===== config.mk =====
export PLATFORM = ihp-sg13g2
export DESIGN_NAME = change_dispenser
export DESIGN_NICKNAME = d
export VERILOG_FILES = /design/src/rtl/change_dispenser.sv
export SDC_FILE = /design/constraint.sdc
export NUM_CORES = 1
export LEC_CHECK = 0
export BUFFER_PORTS_ARGS = -buffer_cell sg13g2_buf_2
export CAP_MARGIN = 20
export CORE_AREA = 24 24 94 97
export CTS_BUF_LIST = sg13g2_buf_16
export DETAILED_ROUTE_END_ITERATION = 6
export DIE_AREA = 0 0 118 121
export PLACE_DENSITY = 0.83
export SLEW_MARGIN = 5
export SYNTH_ARGS = -nofsm -noshare
export SYNTH_HDL_FRONTEND = slang
export SYNTH_SLANG_ARGS = --single-unit

===== constraint.sdc =====
create_clock -name clock -period 1.2 [get_ports clock]
set_input_delay 0.12 -clock clock [delete_from_list [all_inputs] [get_ports clock]]
set_output_delay 0.12 -clock clock [all_outputs]
set_load 0.1 [all_outputs]

===== src/rtl/change_dispenser.sv =====
// change_dispenser: greedy 25/10/5 rupee payout FSM fed by a valid/ready change request.
// Define CHANGE_DISP_INVENTORY_EN to build coin inventory counters, refill and emptyFlags.
module change_dispenser #(
    parameter int AMOUNT_W     = 8,
    parameter int PULSE_CYCLES = 1,
    parameter int GAP_CYCLES   = 1,
    parameter int INV_W        = 6,
    parameter int INIT_5       = 20,
    parameter int INIT_10      = 20,
    parameter int INIT_25      = 10
) (
    input  logic                clock,
    input  logic                reset,
    input  logic                changeValid,
    input  logic [AMOUNT_W-1:0] changeAmount,
    output logic                changeReady,
    output logic                fiveRupeesOut,
    output logic                tenRupeesOut,
    output logic                twentyFiveRupeesOut,
    output logic                changeDone,
    output logic                changeShort,
    output logic [AMOUNT_W-1:0] remaining,
    input  logic                refill,
    output logic [2:0]          emptyFlags
);
    localparam logic [2:0] ST_IDLE   = 3'd0;
    localparam logic [2:0] ST_SELECT = 3'd1;
    localparam logic [2:0] ST_PULSE  = 3'd2;
    localparam logic [2:0] ST_GAP    = 3'd3;
    localparam logic [2:0] ST_DONE   = 3'd4;

    localparam int CNT_MAX = (PULSE_CYCLES > GAP_CYCLES) ? PULSE_CYCLES : GAP_CYCLES;
    localparam int CNT_W   = (CNT_MAX > 1) ? $clog2(CNT_MAX) : 1;
    localparam logic [CNT_W-1:0] PULSE_LAST = CNT_W'(PULSE_CYCLES - 1);
    localparam logic [CNT_W-1:0] GAP_LAST   = CNT_W'(GAP_CYCLES - 1);
    localparam logic [AMOUNT_W-1:0] C5  = AMOUNT_W'(32'd5);
    localparam logic [AMOUNT_W-1:0] C10 = AMOUNT_W'(32'd10);
    localparam logic [AMOUNT_W-1:0] C25 = AMOUNT_W'(32'd25);

    logic [2:0]          state_q, state_d;
    logic [AMOUNT_W-1:0] rem_q, rem_d, coin_amt_s;
    logic [CNT_W-1:0]    cnt_q, cnt_d;
    logic [2:0]          coin_q, coin_d, take_s, avail_s;
    logic                ready_q, ready_d, done_q, done_d, short_q, short_d;

    // Greedy pick: the largest coin that fits the remainder and is in stock.
    always_comb begin
        take_s     = 3'b000;
        coin_amt_s = {AMOUNT_W{1'b0}};
        if (state_q != ST_SELECT) begin
            take_s = 3'b000;
        end else if ((rem_q >= C25) && avail_s[2]) begin
            take_s     = 3'b100;
            coin_amt_s = C25;
        end else if ((rem_q >= C10) && avail_s[1]) begin
            take_s     = 3'b010;
            coin_amt_s = C10;
        end else if ((rem_q >= C5) && avail_s[0]) begin
            take_s     = 3'b001;
            coin_amt_s = C5;
        end else begin
            take_s = 3'b000;
        end
    end

    // Payout sequencer next-state logic.
    always_comb begin
        state_d = state_q;
        rem_d   = rem_q;
        cnt_d   = cnt_q;
        coin_d  = coin_q;
        ready_d = ready_q;
        done_d  = 1'b0;
        short_d = 1'b0;
        case (state_q)
            ST_IDLE: begin
                if (changeValid && ready_q) begin
                    rem_d   = changeAmount;
                    ready_d = 1'b0;
                    state_d = ST_SELECT;
                end else begin
                    ready_d = 1'b1;
                end
            end
            ST_SELECT: begin
                cnt_d = {CNT_W{1'b0}};
                if (take_s != 3'b000) begin
                    coin_d  = take_s;
                    rem_d   = rem_q - coin_amt_s;
                    state_d = ST_PULSE;
                end else begin
                    done_d  = 1'b1;
                    short_d = (rem_q != {AMOUNT_W{1'b0}});
                    state_d = ST_DONE;
                end
            end
            ST_PULSE: begin
                if (cnt_q == PULSE_LAST) begin
                    coin_d  = 3'b000;
                    cnt_d   = {CNT_W{1'b0}};
                    state_d = ST_GAP;
                end else begin
                    cnt_d = cnt_q + CNT_W'(1'b1);
                end
            end
            ST_GAP: begin
                if (cnt_q == GAP_LAST) begin
                    state_d = ST_SELECT;
                end else begin
                    cnt_d = cnt_q + CNT_W'(1'b1);
                end
            end
            ST_DONE: begin
                ready_d = 1'b1;
                state_d = ST_IDLE;
            end
            default: begin
                coin_d  = 3'b000;
                ready_d = 1'b1;
                state_d = ST_IDLE;
            end
        endcase
    end

    // Sequencer state and registered outputs.
    always_ff @(posedge clock or posedge reset) begin
        if (reset) begin
            state_q <= ST_IDLE;
            rem_q   <= {AMOUNT_W{1'b0}};
            cnt_q   <= {CNT_W{1'b0}};
            coin_q  <= 3'b000;
            ready_q <= 1'b1;
            done_q  <= 1'b0;
            short_q <= 1'b0;
        end else begin
            state_q <= state_d;
            rem_q   <= rem_d;
            cnt_q   <= cnt_d;
            coin_q  <= coin_d;
            ready_q <= ready_d;
            done_q  <= done_d;
            short_q <= short_d;
        end
    end

    assign changeReady         = ready_q;
    assign fiveRupeesOut       = coin_q[0];
    assign tenRupeesOut        = coin_q[1];
    assign twentyFiveRupeesOut = coin_q[2];
    assign changeDone          = done_q;
    assign changeShort         = short_q;
    assign remaining           = rem_q;

`ifdef CHANGE_DISP_INVENTORY_EN
    logic [INV_W-1:0] inv5_q, inv5_d, inv10_q, inv10_d, inv25_q, inv25_d;
    logic [2:0]       empty_q;

    assign avail_s = {inv25_q != {INV_W{1'b0}}, inv10_q != {INV_W{1'b0}}, inv5_q != {INV_W{1'b0}}};

    // Refill only while idle; take_s is nonzero only for an in-stock coin, so no underflow.
    always_comb begin
        if ((state_q == ST_IDLE) && refill) begin
            inv5_d  = INV_W'(INIT_5);
            inv10_d = INV_W'(INIT_10);
            inv25_d = INV_W'(INIT_25);
        end else begin
            inv5_d  = inv5_q  - INV_W'(take_s[0]);
            inv10_d = inv10_q - INV_W'(take_s[1]);
            inv25_d = inv25_q - INV_W'(take_s[2]);
        end
    end

    // Inventory counters and registered empty flags.
    always_ff @(posedge clock or posedge reset) begin
        if (reset) begin
            inv5_q  <= INV_W'(INIT_5);
            inv10_q <= INV_W'(INIT_10);
            inv25_q <= INV_W'(INIT_25);
            empty_q <= {INIT_25 == 0, INIT_10 == 0, INIT_5 == 0};
        end else begin
            inv5_q  <= inv5_d;
            inv10_q <= inv10_d;
            inv25_q <= inv25_d;
            empty_q <= {inv25_d == {INV_W{1'b0}}, inv10_d == {INV_W{1'b0}}, inv5_d == {INV_W{1'b0}}};
        end
    end

    assign emptyFlags = empty_q;
`else
    logic        unused_refill_s;
    logic [31:0] unused_params_s;
    assign unused_refill_s = refill;
    assign unused_params_s = 32'(INV_W + INIT_5 + INIT_10 + INIT_25);
    assign avail_s         = 3'b111;
    assign emptyFlags      = 3'b000;
`endif
endmodule


Yosys cells after proc, flatten, opt, wreduce, memory -nomap -nowiden
Cells that the tools add are included.

Register bits: 18. Output and inout port bits: 17.

Add/subtract/negate cells: 2. Magnitude comparators: 3. Equality and inequality tests: 9. Muxes and demuxes: 27. Bitwise gates (word level): 1. Reductions and logical operators: 12.

Operators with widths (count): 2-to-1 mux 3 bit (9); 2-to-1 mux 8 bit (2); one-hot mux 8 bit (2 select lines) (1); one-hot mux 3 bit (4 select lines) (1); 2-to-1 mux 5 bit (2); one-hot mux 3 bit (3 select lines) (1); AND reduction 3 bit (3); >= comparator 8 x 3 -> 1 bit, second input constant (1); >= comparator 8 x 4 -> 1 bit, second input constant (1); >= comparator 8 x 5 -> 1 bit, second input constant (1); inequality test 2 bit, second input constant (4); nonzero test 8 bit (1); subtractor 8 bit (1); 2-to-1 mux 1 bit (7); == test 3 x 2 -> 1 bit, second input constant (2); OR reduction 3 bit (2); 2-to-1 mux 4 bit (1); one-hot mux 1 bit (2 select lines) (2); nonzero test 2 bit (2); == test 3 x 1 -> 1 bit, second input constant (1); == test 3 bit, second input constant (1); zero test 3 bit (1); inequality test 3 x 1 -> 1 bit, second input constant (1); nonzero test 3 bit (1); other kinds (5) (5).

Longest topological paths before layout
Gate-level depths: netlist of run 1.

Word-level depth: 8. Gate-level depth with buffers: 8. Mapped depth without buffers: 6.

Worst setup path before layout of run 1
OpenSTA, ideal clock, no wires.

Kind: register to register. Start: reg rem_q[1] (netlist: remaining[1]). End: reg rem_q[6] (netlist: remaining[6]). Library setup time: 121 ps. Arrival: 1446 ps. Data required time: 1079 ps. Path slack: -367 ps. Stages on the path, launching flop included: 9. Cell sequence: dfrbpq_1 buf_8 or2_1 buf_2 or4_1 nand3_1 o21ai_1 mux2_1 a21oi_2.

Cells in the longest elaborated chain, start to end: 8.

Ends and longest elaborated chain: from (decl) (RTL line 41) `logic [AMOUNT_W-1:0] rem_q, rem_d, coin_amt_s;`; from (signal assigned) (RTL line 129) `rem_q <= {AMOUNT_W{1'b0}};`; from (signal assigned) (RTL line 137) `rem_q <= rem_d;`; >= comparator 8 x 3 -> 1 bit (RTL line 58) `end else if ((rem_q >= C5) && avail_s[0]) begin`; 2-to-1 mux 3 bit / 2-to-1 mux 1 bit (equally long branches) (RTL line 58); 2-to-1 mux 4 bit / 2-to-1 mux 2 bit (equally long branches) (RTL line 55) `end else if ((rem_q >= C10) && avail_s[1]) begin`; 2-to-1 mux 5 bit / 2-to-1 mux 3 bit (equally long branches) (RTL line 52) `end else if ((rem_q >= C25) && avail_s[2]) begin`; 2-to-1 mux 5 bit / 2-to-1 mux 3 bit (equally long branches) (RTL line 50) `if (state_q != ST_SELECT) begin`; subtractor 8 bit / nonzero test 3 bit (equally long branches) (RTL line 89, 87); 2-to-1 mux 8 bit / inequality test 2 bit (equally long branches); one-hot mux 8 bit (2 select lines) / AND reduction 3 bit (equally long branches).

Several ways; a longest one is shown, not always the timed one. The select of a mux whose other input is x is not followed. A chain may end at the register's enable or synchronous reset.

Worst setup path in the final report of run 1
Start: reg rem_q[6] (netlist: remaining[6]). End: reg coin_q[0].

Cells in the longest elaborated chain, start to end: 8.

Ends and longest elaborated chain: >= comparator 8 x 3 -> 1 bit (RTL line 58); 2-to-1 mux 1 bit (RTL line 58); 2-to-1 mux 2 bit (RTL line 55); 2-to-1 mux 3 bit * (RTL line 52); 2-to-1 mux 3 bit * (RTL line 50); nonzero test 3 bit (RTL line 87) `if (take_s != 3'b000) begin`; inequality test 2 bit (no line); AND reduction 3 bit (no line); to (signal assigned) (RTL line 139) `coin_q <= coin_d;`; to (decl) (RTL line 43) `logic [2:0] coin_q, coin_d, take_s, avail_s;`.

Mark *: on every way between the ends. The rest lies on a longest branch, timed or not. The select of a mux whose other input is x is not followed.

==> results.ini, run 1 <==
[outcome]
status=finished, violations left
violations=setup timing

[clock_tree]
clkLatencyLatePin_ns=0.13
cts.path.max_buffers=2
cts-root-buf=buf_16
cts_hold_buf=0
cts_buffers=5
numClockSinks=17
clk_pin_slew_ns=0.02
htree_levels=2
cts_tree=built

[yosys]
synth_top_area_cell=dfrbpq_1
yosysMostFrequentCell=o21ai_1
synth_area_mm2=0.00236
yosysUniqueCellTypes=35
yosys-top-cells-area=dfrbpq_1 (35%), o21ai_1 (7.3%), buf_8 (5.0%)
yosysSeqAreaShare_pct=35.2
syn_area_per_cell_um2=14.9
yosys_warnings=1
ys_ff_latch=17
ys.flop_type=dfrbpq_1
synth_top_cell_area_share_pct=35.2
synthTopCellsByCount=o21ai_1 (19), dfrbpq_1 (17), nor2_1 (15)
synth_cells=159

[detailed_routing]
vias=1451
wire_per_inst_um=24.7
viasPerCell=6.20
drtIter0Drc=143
drc=0
dr.pass1.iters=4
metal2Wirelength_um=3250
route.metal4.wl_um=362
antenna_left=0
wirelength_um=5780
dr_wl_metal3_um=2170

[timing]
fin_crit_ns=1.28
rsz0062_at_grt=true
worstMarginPinSlew_ns=0.234
hold_violations=0
skew_ns=0.00274
slew_viol_final=0
setup_viol_count_final=7
worst_slack_ns=-0.0789
fmax_ghz=0.782
min_period_over_period_pct=107
slew_headroom_pct=90.7
drv_fanout=0

[setup_path]
cp_max_fo=5
rrSetupSlack_ns=-0.08
crit_path_end_kind=flop
slowest_stage=or4_1
r2r_cells=8
arrival_ns=1.30
path_class=flop to flop
slowest_delay_ns=0.24
required_ns=1.22
worstSetupStartpointType=flop
worstPathCellList=or4_1, buf_1, nor4_2, buf_1, and2_1, a21o_1, or2_1, a21o_1

[power_and_ir_drop]
p_seq_share_pct=27.2
p_per_area_mw_per_mm2=1510
p_sw_share_pct=43.4
p_leak_nw=119
pwr-share-comb_pct=55.2
p_int_mw=2.65
peakVddDrop_uv=17000
p_sw_mw=2.04
clockPowerShare_pct=17.5
power_mw=4.69

[global_route]
grt_pass1_vias=1356
grt_antenna_before_repair=0
grt_first_pass_wirelength_um=8850
grt_usage_pct=5.62
overflow=0
grt_start_max_net_pins=9

[layout]
fin_nets=245
area_growth_pct=31.5
diodes=0
final_layout_size_suffix_gt1_share_pct=27.4
instances_no_fill=234

[floorplanning]
coreArea_mm2=0.00474
die_w_um=118
die_area_mm2=0.0143
num_rows=18
die_h_um=121
ioPinCount=29
start_util_pct=49.9
nWellTaps=0

[flow_run]
cap_violations=0

[hold_path]
hold_depth=3
min_path_type=input port to flop

[placement]
place_hpwl_um=4400
io_buffers=24
dpl.cell_count=217
gp_congestion=0.483

[per-stage QoR]
step / util [%] / setup slack, ns / hold WS, ns / setup TNS, ns / cell area (µm²)
final: 65.6 / -0.0789 / 0.175 / -0.377 / 3110
after global routing: 65.6 / -0.147 / 0.171 / -1.02 / 3110
after CTS: 64.2 / -0.0148 / 0.169 / -0.0474 / 3040
after detailed placement: 57.7 / -0.0784 / 0.291 / -0.245 / 2730
after global placement: 57.7 / -0.00881 / 0.285 / -0.00881 / 2730
after floorplan: - / -0.204 / 0.243 / -0.999 / 2400
[kinds of logic (layout without fill, tap and decap cells)]
| family | after synthesis | after routing | share of synthesized area, % |
|---|---|---|---|
| multiplexers | 3 | 3 | 2.30 |
| AND/OR/NAND/NOR | 75 | 75 | 31.5 |
| AO/OA/AOI/OAI | 41 | 41 | 18.0 |
| buffers and inverters | 19 | 92 | 10.8 |
| other | 1 | 3 | 0.307 |
| XOR/XNOR | 3 | 3 | 1.84 |
| flip-flops | 17 | 17 | 35.2 |
[sequential cells by signal, summed over array words and instances, names as in the netlist]
| signal | flops |
|---|---|
| remaining | 8 |
| changeReady | 1 |
| state_q | 3 |
| changeDone | 1 |
| changeShort | 1 |
| coin_q | 3 |
[per-layer routing]
layer | GRT usage (%) | share of wire (%)
Metal5 | 0 | 0
Metal4 | 0 | 6.3
Metal3 | 7.44 | 38
Metal2 | 16.2 | 56
[path summary, 6_finish.rpt]
check / start / end
worst max-delay path: remaining[6]$_DFFE_PP0P_ / coin_q[0]$_DFFE_PP0P_
worst min-delay path: changeAmount[3] / remaining[3]$_DFFE_PP0P_
worst max register to register: remaining[6]$_DFFE_PP0P_ / coin_q[0]$_DFFE_PP0P_
worst min register to register: coin_q[0]$_DFFE_PP0P_ / coin_q[0]$_DFFE_PP0P_
max in group asynchronous: reset / coin_q[0]$_DFFE_PP0P_
min in group asynchronous: reset / state_q[2]$_DFFE_PP0P_
[power by group through the flow]
stage | clock, mW | sequential, mW | combinational [mW]
detailed placement | 0 | 1.27 | 2.40
global placement | 0 | 1.26 | 2.31
finish | 0.823 | 1.28 | 2.59
global route | 0.862 | 1.30 | 2.79
floorplan | 0 | 1.79 | 1.42
CTS | 0.831 | 1.27 | 2.48
[layout by cell type (no fill, tap or decap), types with 3 or more instances in the layout]
master and n:
buf_1 42, buf_2 32, o21ai_1 19, nor2_1 14, nand2_1 11, inv_1 10
dfrbpq_2 9, dfrbpq_1 8, a21o_1 7, nand3_1 7, a21oi_1 6, and2_1 5
or2_1 5, nor4_2 5, buf_16 5, nand2b_1 4, or4_1 4, nand3b_1 4
a21oi_2 3, a221oi_1 3, mux2_1 3, nor2b_1 3, a22oi_1 3, tielo 3
[critical path, delay by kind of cell, from the launching register on]
family / cells / cell delay, ns
flops: 1 / 0.19
buf+inv: 2 / 0.20
compound gates: 2 / 0.18
simple gates: 4 / 0.58
[area by class of cell]
| class | count | area [µm²] |
|---|---|---|
| Clock inverter | 3 | 16.3 |
| Inverter | 7 | 38.1 |
| Clock buffer | 5 | 227 |
| Multi-Input combinational cell | 122 | 1310 |
| Sequential cell | 17 | 849 |
| Timing Repair Buffer | 77 | 648 |
| Tie cell | 3 | 21.8 |
| Fill cell | 259 | 1630 |
[what timing repair did]
item,CTS,global route
gates cloned,0,0
setup buffers,5,5
gates resized for setup,6,7
pin swaps,4,11
setup endpoints to repair,6,11
No activity file was read; power rests on OpenSTA's default activity.
==> run 2: changes to the inputs <==
Settings changed: CELL_PAD_IN_SITES_DETAIL_PLACEMENT set to 0, CELL_PAD_IN_SITES_GLOBAL_PLACEMENT set to 1, CORE_AREA 24 24 94 97 to 24 24 103 106, DIE_AREA 0 0 118 121 to 0 0 127 130, PLACE_DENSITY 0.83 to 0.84.
==> run 2 against run 1 <==
  * The run still ends with setup timing unresolved
  * Non-clock buffer count increased by 10
  * Combinational power about the same
  * Hold slack about the same
  * Global-route usage decreased by 1.2 points
  * Clock-buffer cell count unchanged
  * Final area increased by 1.8%
  * Setup slack improved by 0.053 ns
  * Fmax increased by 4.3%
  * Die area increased by 16%
  * Cell count increased by 4.3%
==> results.ini, run 2 (synthesis results as in run 1) <==
[clock_tree]
clkLatencyLatePin_ns=0.13
cts_buffers=5
cts.path.max_buffers=2
cts-root-buf=buf_16
cts_tree=built
htree_levels=2
numClockSinks=17
cts_hold_buf=0
clk_pin_slew_ns=0.02

[setup_path]
timing.rr.end=coin_q[1]$_DFFE_PP0P_
critical_path.reg2reg.startpoint=remaining[6]$_DFFE_PP0P_
slowest_stage=or4_1
crit_top_cell=a21o_1
cp_num_buf_inv=1
slowest_delay_ns=0.24
rrSetupSlack_ns=-0.03
worstPathCellList=or4_1, nor4_2, buf_2, and2_1, a21o_1, or2_1, a21o_1
cp_max_fo=4
arrival_ns=1.24
crit_path_end_kind=flop
r2r_cells=7
crit_family=simple AND/OR/NAND/NOR gates
required_ns=1.22
path_class=flop to flop
worstSetupStartpointType=flop

[detailed_routing]
vias=1316
wire_per_inst_um=21.1
antenna_left=0
viasPerCell=5.39
drtIter0Drc=83
wirelength_um=5160
drc=0
dr.pass1.iters=4

[outcome]
violations=setup timing
status=finished, violations left

[timing]
slew_headroom_pct=89.9
worstMarginPinSlew_ns=0.253
skew_ns=0.000600
rsz0062_at_grt=true
setup_viol_count_final=6
hold_violations=0
fin_crit_ns=1.23
fmax_ghz=0.816
worst_slack_ns=-0.0256
min_period_over_period_pct=102
finalSetupTns_ns=-0.0867
slew_viol_final=0
drv_fanout=0

[placement]
place_area_mm2=0.00274
place_hpwl_um=4140
io_buffers=24
gp_congestion=0.494
place_ws_ns=-0.0329

[floorplanning]
nWellTaps=0
ioPinCount=29
die_w_um=127
die_area_mm2=0.0165
num_rows=21
start_util_pct=37.8
die_h_um=130
coreArea_mm2=0.00625

[power_and_ir_drop]
p_int_mw=2.67
pwr-share-comb_pct=55.1
p_leak_nw=208
p_sw_share_pct=42.6
p_per_area_mw_per_mm2=1470
peakVddDrop_uv=18900
p_sw_mw=1.98
power_mw=4.65
p_seq_share_pct=27.3
clockPowerShare_pct=17.6

[global_route]
groute.layer.metal3.usage_pct=6.75
grt_start_max_net_pins=9
grt_first_pass_wirelength_um=8330
grt_pass1_vias=1347
grt_antenna_before_repair=0
overflow=0
gr-max-usage-layer=Metal2
metal4_usage_pct=0
grt_usage_pct=4.44
metal2_usage_pct=11.5

[hold_path]
min_to=remaining[3]$_DFFE_PP0P_
hold_depth=3
hold_start=changeAmount[3]
min_path_type=input port to flop

[layout]
final_area_mm2=0.00316
layout_commonest_cell=buf_1
largest_reg_flops=8
fin_nets=255
diodes=0
utilization_pct=50.6
layout_common_cells=buf_1 (50), buf_2 (37), o21ai_1 (19)
area_growth_pct=33.8
final_layout_size_suffix_gt1_share_pct=28.3

[flow_run]
cap_violations=0

run 2: repair_timing:
item / 4_1_cts / 5_1_grt
gates resized for setup: 6 / 12
setup endpoints to repair: 8 / 11
setup buffers: 9 / 8
pin swaps: 11 / 9
run 2: worst max-delay path by stage:
stage                              from                  endpoint  depth (start not counted)
2_1_floorplan  remaining[5]$_DFFE_PP0P_  remaining[6]$_DFFE_PP0P_                          7
3_3_place_gp     state_q[0]$_DFFE_PP0P_  remaining[2]$_DFFE_PP0P_                          7
3_5_place_dp   remaining[6]$_DFFE_PP0P_  remaining[0]$_DFFE_PP0P_                          8
4_1_cts        remaining[5]$_DFFE_PP0P_  remaining[6]$_DFFE_PP0P_                          6
5_1_grt        remaining[7]$_DFFE_PP0P_  remaining[6]$_DFFE_PP0P_                          8
6_report       remaining[6]$_DFFE_PP0P_     coin_q[1]$_DFFE_PP0P_                          7
run 2: worst register-to-register path, delay by kind of cell (launching register included):
family / cells / stage delay (ns)
DFF: 1 / 0.18
AOI/OAI and AO/OA: 2 / 0.18
buffers and inverters: 1 / 0.13
and+or+nand+nor: 4 / 0.61
run 2: per-stage QoR:
stage | hold WS, ns | instances
finish | 0.175 | 244
global route | 0.185 | 244
CTS | 0.172 | 236
detailed placement | 0.299 | 219
global placement | 0.288 | 219
floorplan | 0.243 | 161
run 2: power by group through the flow:
stage	clock (mW)	combinational (mW)	sequential, mW
4_1_cts	0.829	2.46	1.27
2_1_floorplan	0	1.42	1.79
6_report	0.817	2.56	1.27
5_1_grt	0.856	2.78	1.30
3_3_place_gp	0	2.35	1.27
3_5_place_dp	0	2.37	1.28
run 2: layout make-up:
cell class | instances | area, µm²
timing repair buffer | 87 | 699
clock buffer | 5 | 227
tie | 3 | 21.8
clock inverter | 3 | 16.3
sequential | 17 | 849
multi-input combinational | 122 | 1310
inverter | 7 | 39.9
fill | 385 | 3080
run 2: metal layers:
| metal | wire length, µm | share of wire, % | vias to the layer above |
|---|---|---|---|
| Metal5 | 0 | 0 | - |
| Metal3 | 2110 | 41 | 12 |
| Metal4 | 62 | 1.2 | 0 |
| Metal1 | - | - | 734 |
| Metal2 | 2990 | 58 | 570 |
==> run 3: changes to the inputs <==
Settings changed: CTS_BUF_LIST sg13g2_buf_16 to not set, TNS_END_PERCENT set to 10.
==> run 3 against run 2 <==
  * The flow still finishes with violations (setup timing)
  * Fmax down 6.3%
  * Sequential power about the same
  * Clock skew up 0.0092 ns
  * Critical endpoint is now remaining[7]$_DFFE_PP0P_
  * Setup slack worse by 0.082 ns
  * Largest power group unchanged
  * Global-route usage down 0.091 points
  * First-iteration DRC count down 24%
  * Hold slack worse by 0.055 ns
  * Die area unchanged
==> results.ini, run 3 (synthesis results as in run 1) <==
[timing]
skew_ns=0.00982
slew_headroom_pct=90.0
fmax_ghz=0.765
fin_crit_ns=1.31
min_period_over_period_pct=109
setup_viol_count_final=7
finalSetupTns_ns=-0.490
slew_viol_final=0
worst_slack_ns=-0.108
drv_fanout=0
hold_violations=0
worstMarginPinSlew_ns=0.250
rsz0062_at_grt=true

[setup_path]
worstSetupStartpointType=flop
crit_family=simple AND/OR/NAND/NOR gates
cp_max_fo=5
arrival_ns=1.39
rrSetupSlack_ns=-0.11
critical_path_depth=7
critical_path.reg2reg.startpoint=remaining[7]$_DFFE_PP0P_
crit_path_end_kind=flop
timing.rr.end=remaining[7]$_DFFE_PP0P_
required_ns=1.28
worstPathCellList=or3_1, o21ai_1, nand3_1, o21ai_1, buf_2, nand4_1, nand3_1
cp_num_buf_inv=1
path_class=flop to flop
r2r_cells=7
slowest_stage=o21ai_1
slowest_delay_ns=0.24

[global_route]
grt_antenna_before_repair=0
grt_pass1_vias=1352
grt_usage_pct=4.35
overflow=0
grt_first_pass_wirelength_um=8090
grt_start_max_net_pins=9

[floorplanning]
die_area_mm2=0.0165
die_h_um=130
nWellTaps=0
die_w_um=127
num_rows=21
start_util_pct=37.8
coreArea_mm2=0.00625
ioPinCount=29

[clock_tree]
cts_tree=built
cts.path.max_buffers=2
cts-root-buf=buf_4
clk_pin_slew_ns=0.05
cts_buffers=5
htree_levels=2
numClockSinks=17
cts_hold_buf=0
clkLatencyLatePin_ns=0.19

[flow_run]
cap_violations=0

[layout]
layout_commonest_cell=buf_1
largest_reg_flops=8
diodes=0
area_growth_pct=24.4
utilization_pct=47.1
layout_common_cells=buf_1 (42), buf_2 (35), o21ai_1 (19)
final_layout_size_suffix_gt1_share_pct=28.1
fin_nets=246
final_area_mm2=0.00294

[placement]
place_area_mm2=0.00274
place_hpwl_um=4140
place_ws_ns=-0.0329
io_buffers=24
gp_congestion=0.490

[hold_path]
hold_depth=3
min_to=remaining[3]$_DFFE_PP0P_
min_path_type=input port to flop
hold_start=changeAmount[3]

[detailed_routing]
viasPerCell=5.62
wirelength_um=5150
drc=0
dr.pass1.iters=4
antenna_left=0
vias=1321
wire_per_inst_um=21.9
drtIter0Drc=63

[power_and_ir_drop]
p_per_area_mw_per_mm2=1380
peakVddDrop_uv=9030
p_leak_nw=218

[outcome]
status=finished, violations left
violations=setup timing

run 3: cell types whose count changed in the layout (fill, tap and decap cells not counted), sizes merged:
cell,before,now
buf,92,83
run 3: cell type report:
class | instances | area [µm²]
Sequential cell | 17 | 849
Fill cell | 401 | 3310
Multi-Input combinational cell | 122 | 1300
Clock inverter | 3 | 16.3
Tie cell | 3 | 21.8
Clock buffer | 5 | 72.6
Inverter | 7 | 39.9
Timing Repair Buffer | 78 | 637
run 3: worst max path at each step:
stage / from / endpoint
6_report: remaining[7]$_DFFE_PP0P_ / remaining[7]$_DFFE_PP0P_
5_1_grt: remaining[7]$_DFFE_PP0P_ / remaining[5]$_DFFE_PP0P_
4_1_cts: remaining[7]$_DFFE_PP0P_ / coin_q[0]$_DFFE_PP0P_
3_5_place_dp: remaining[7]$_DFFE_PP0P_ / coin_q[0]$_DFFE_PP0P_
3_3_place_gp: remaining[7]$_DFFE_PP0P_ / remaining[7]$_DFFE_PP0P_
2_1_floorplan: remaining[5]$_DFFE_PP0P_ / remaining[6]$_DFFE_PP0P_
run 3: tightest hold or removal path, cell delays in order:
cell	delay [ns]
buf_2	0.06
nand2_1	0.03
nand3_1	0.06
run 3: metal layers:
metal	wire, µm	track usage (%)
Metal5	0	0
Metal3	2230	6.97
Metal2	2870	10.8
Metal4	53	0.0274
run 3: power by group:
group	switching, mW	internal (mW)
Combinational	1.61	0.881
Sequential	0.143	1.12
Clock	0.143	0.160
Total	1.89	2.16
run 3: what timing repair did:
| action | CTS | global route |
|---|---|---|
| pin swaps | 1 | 9 |
| setup buffers | 2 | 6 |
| setup endpoints to repair | 8 | 12 |
| gates resized for setup | 3 | 14 |
run 3: metrics by stage:
stage,std cells,hold slack [ns],power [mW]
final,235,0.120,4.06
after global routing,235,0.109,4.33
after CTS,229,0.115,3.98
after detailed placement,219,0.292,3.65
after global placement,219,0.284,3.62
after floorplan,161,0.243,3.21
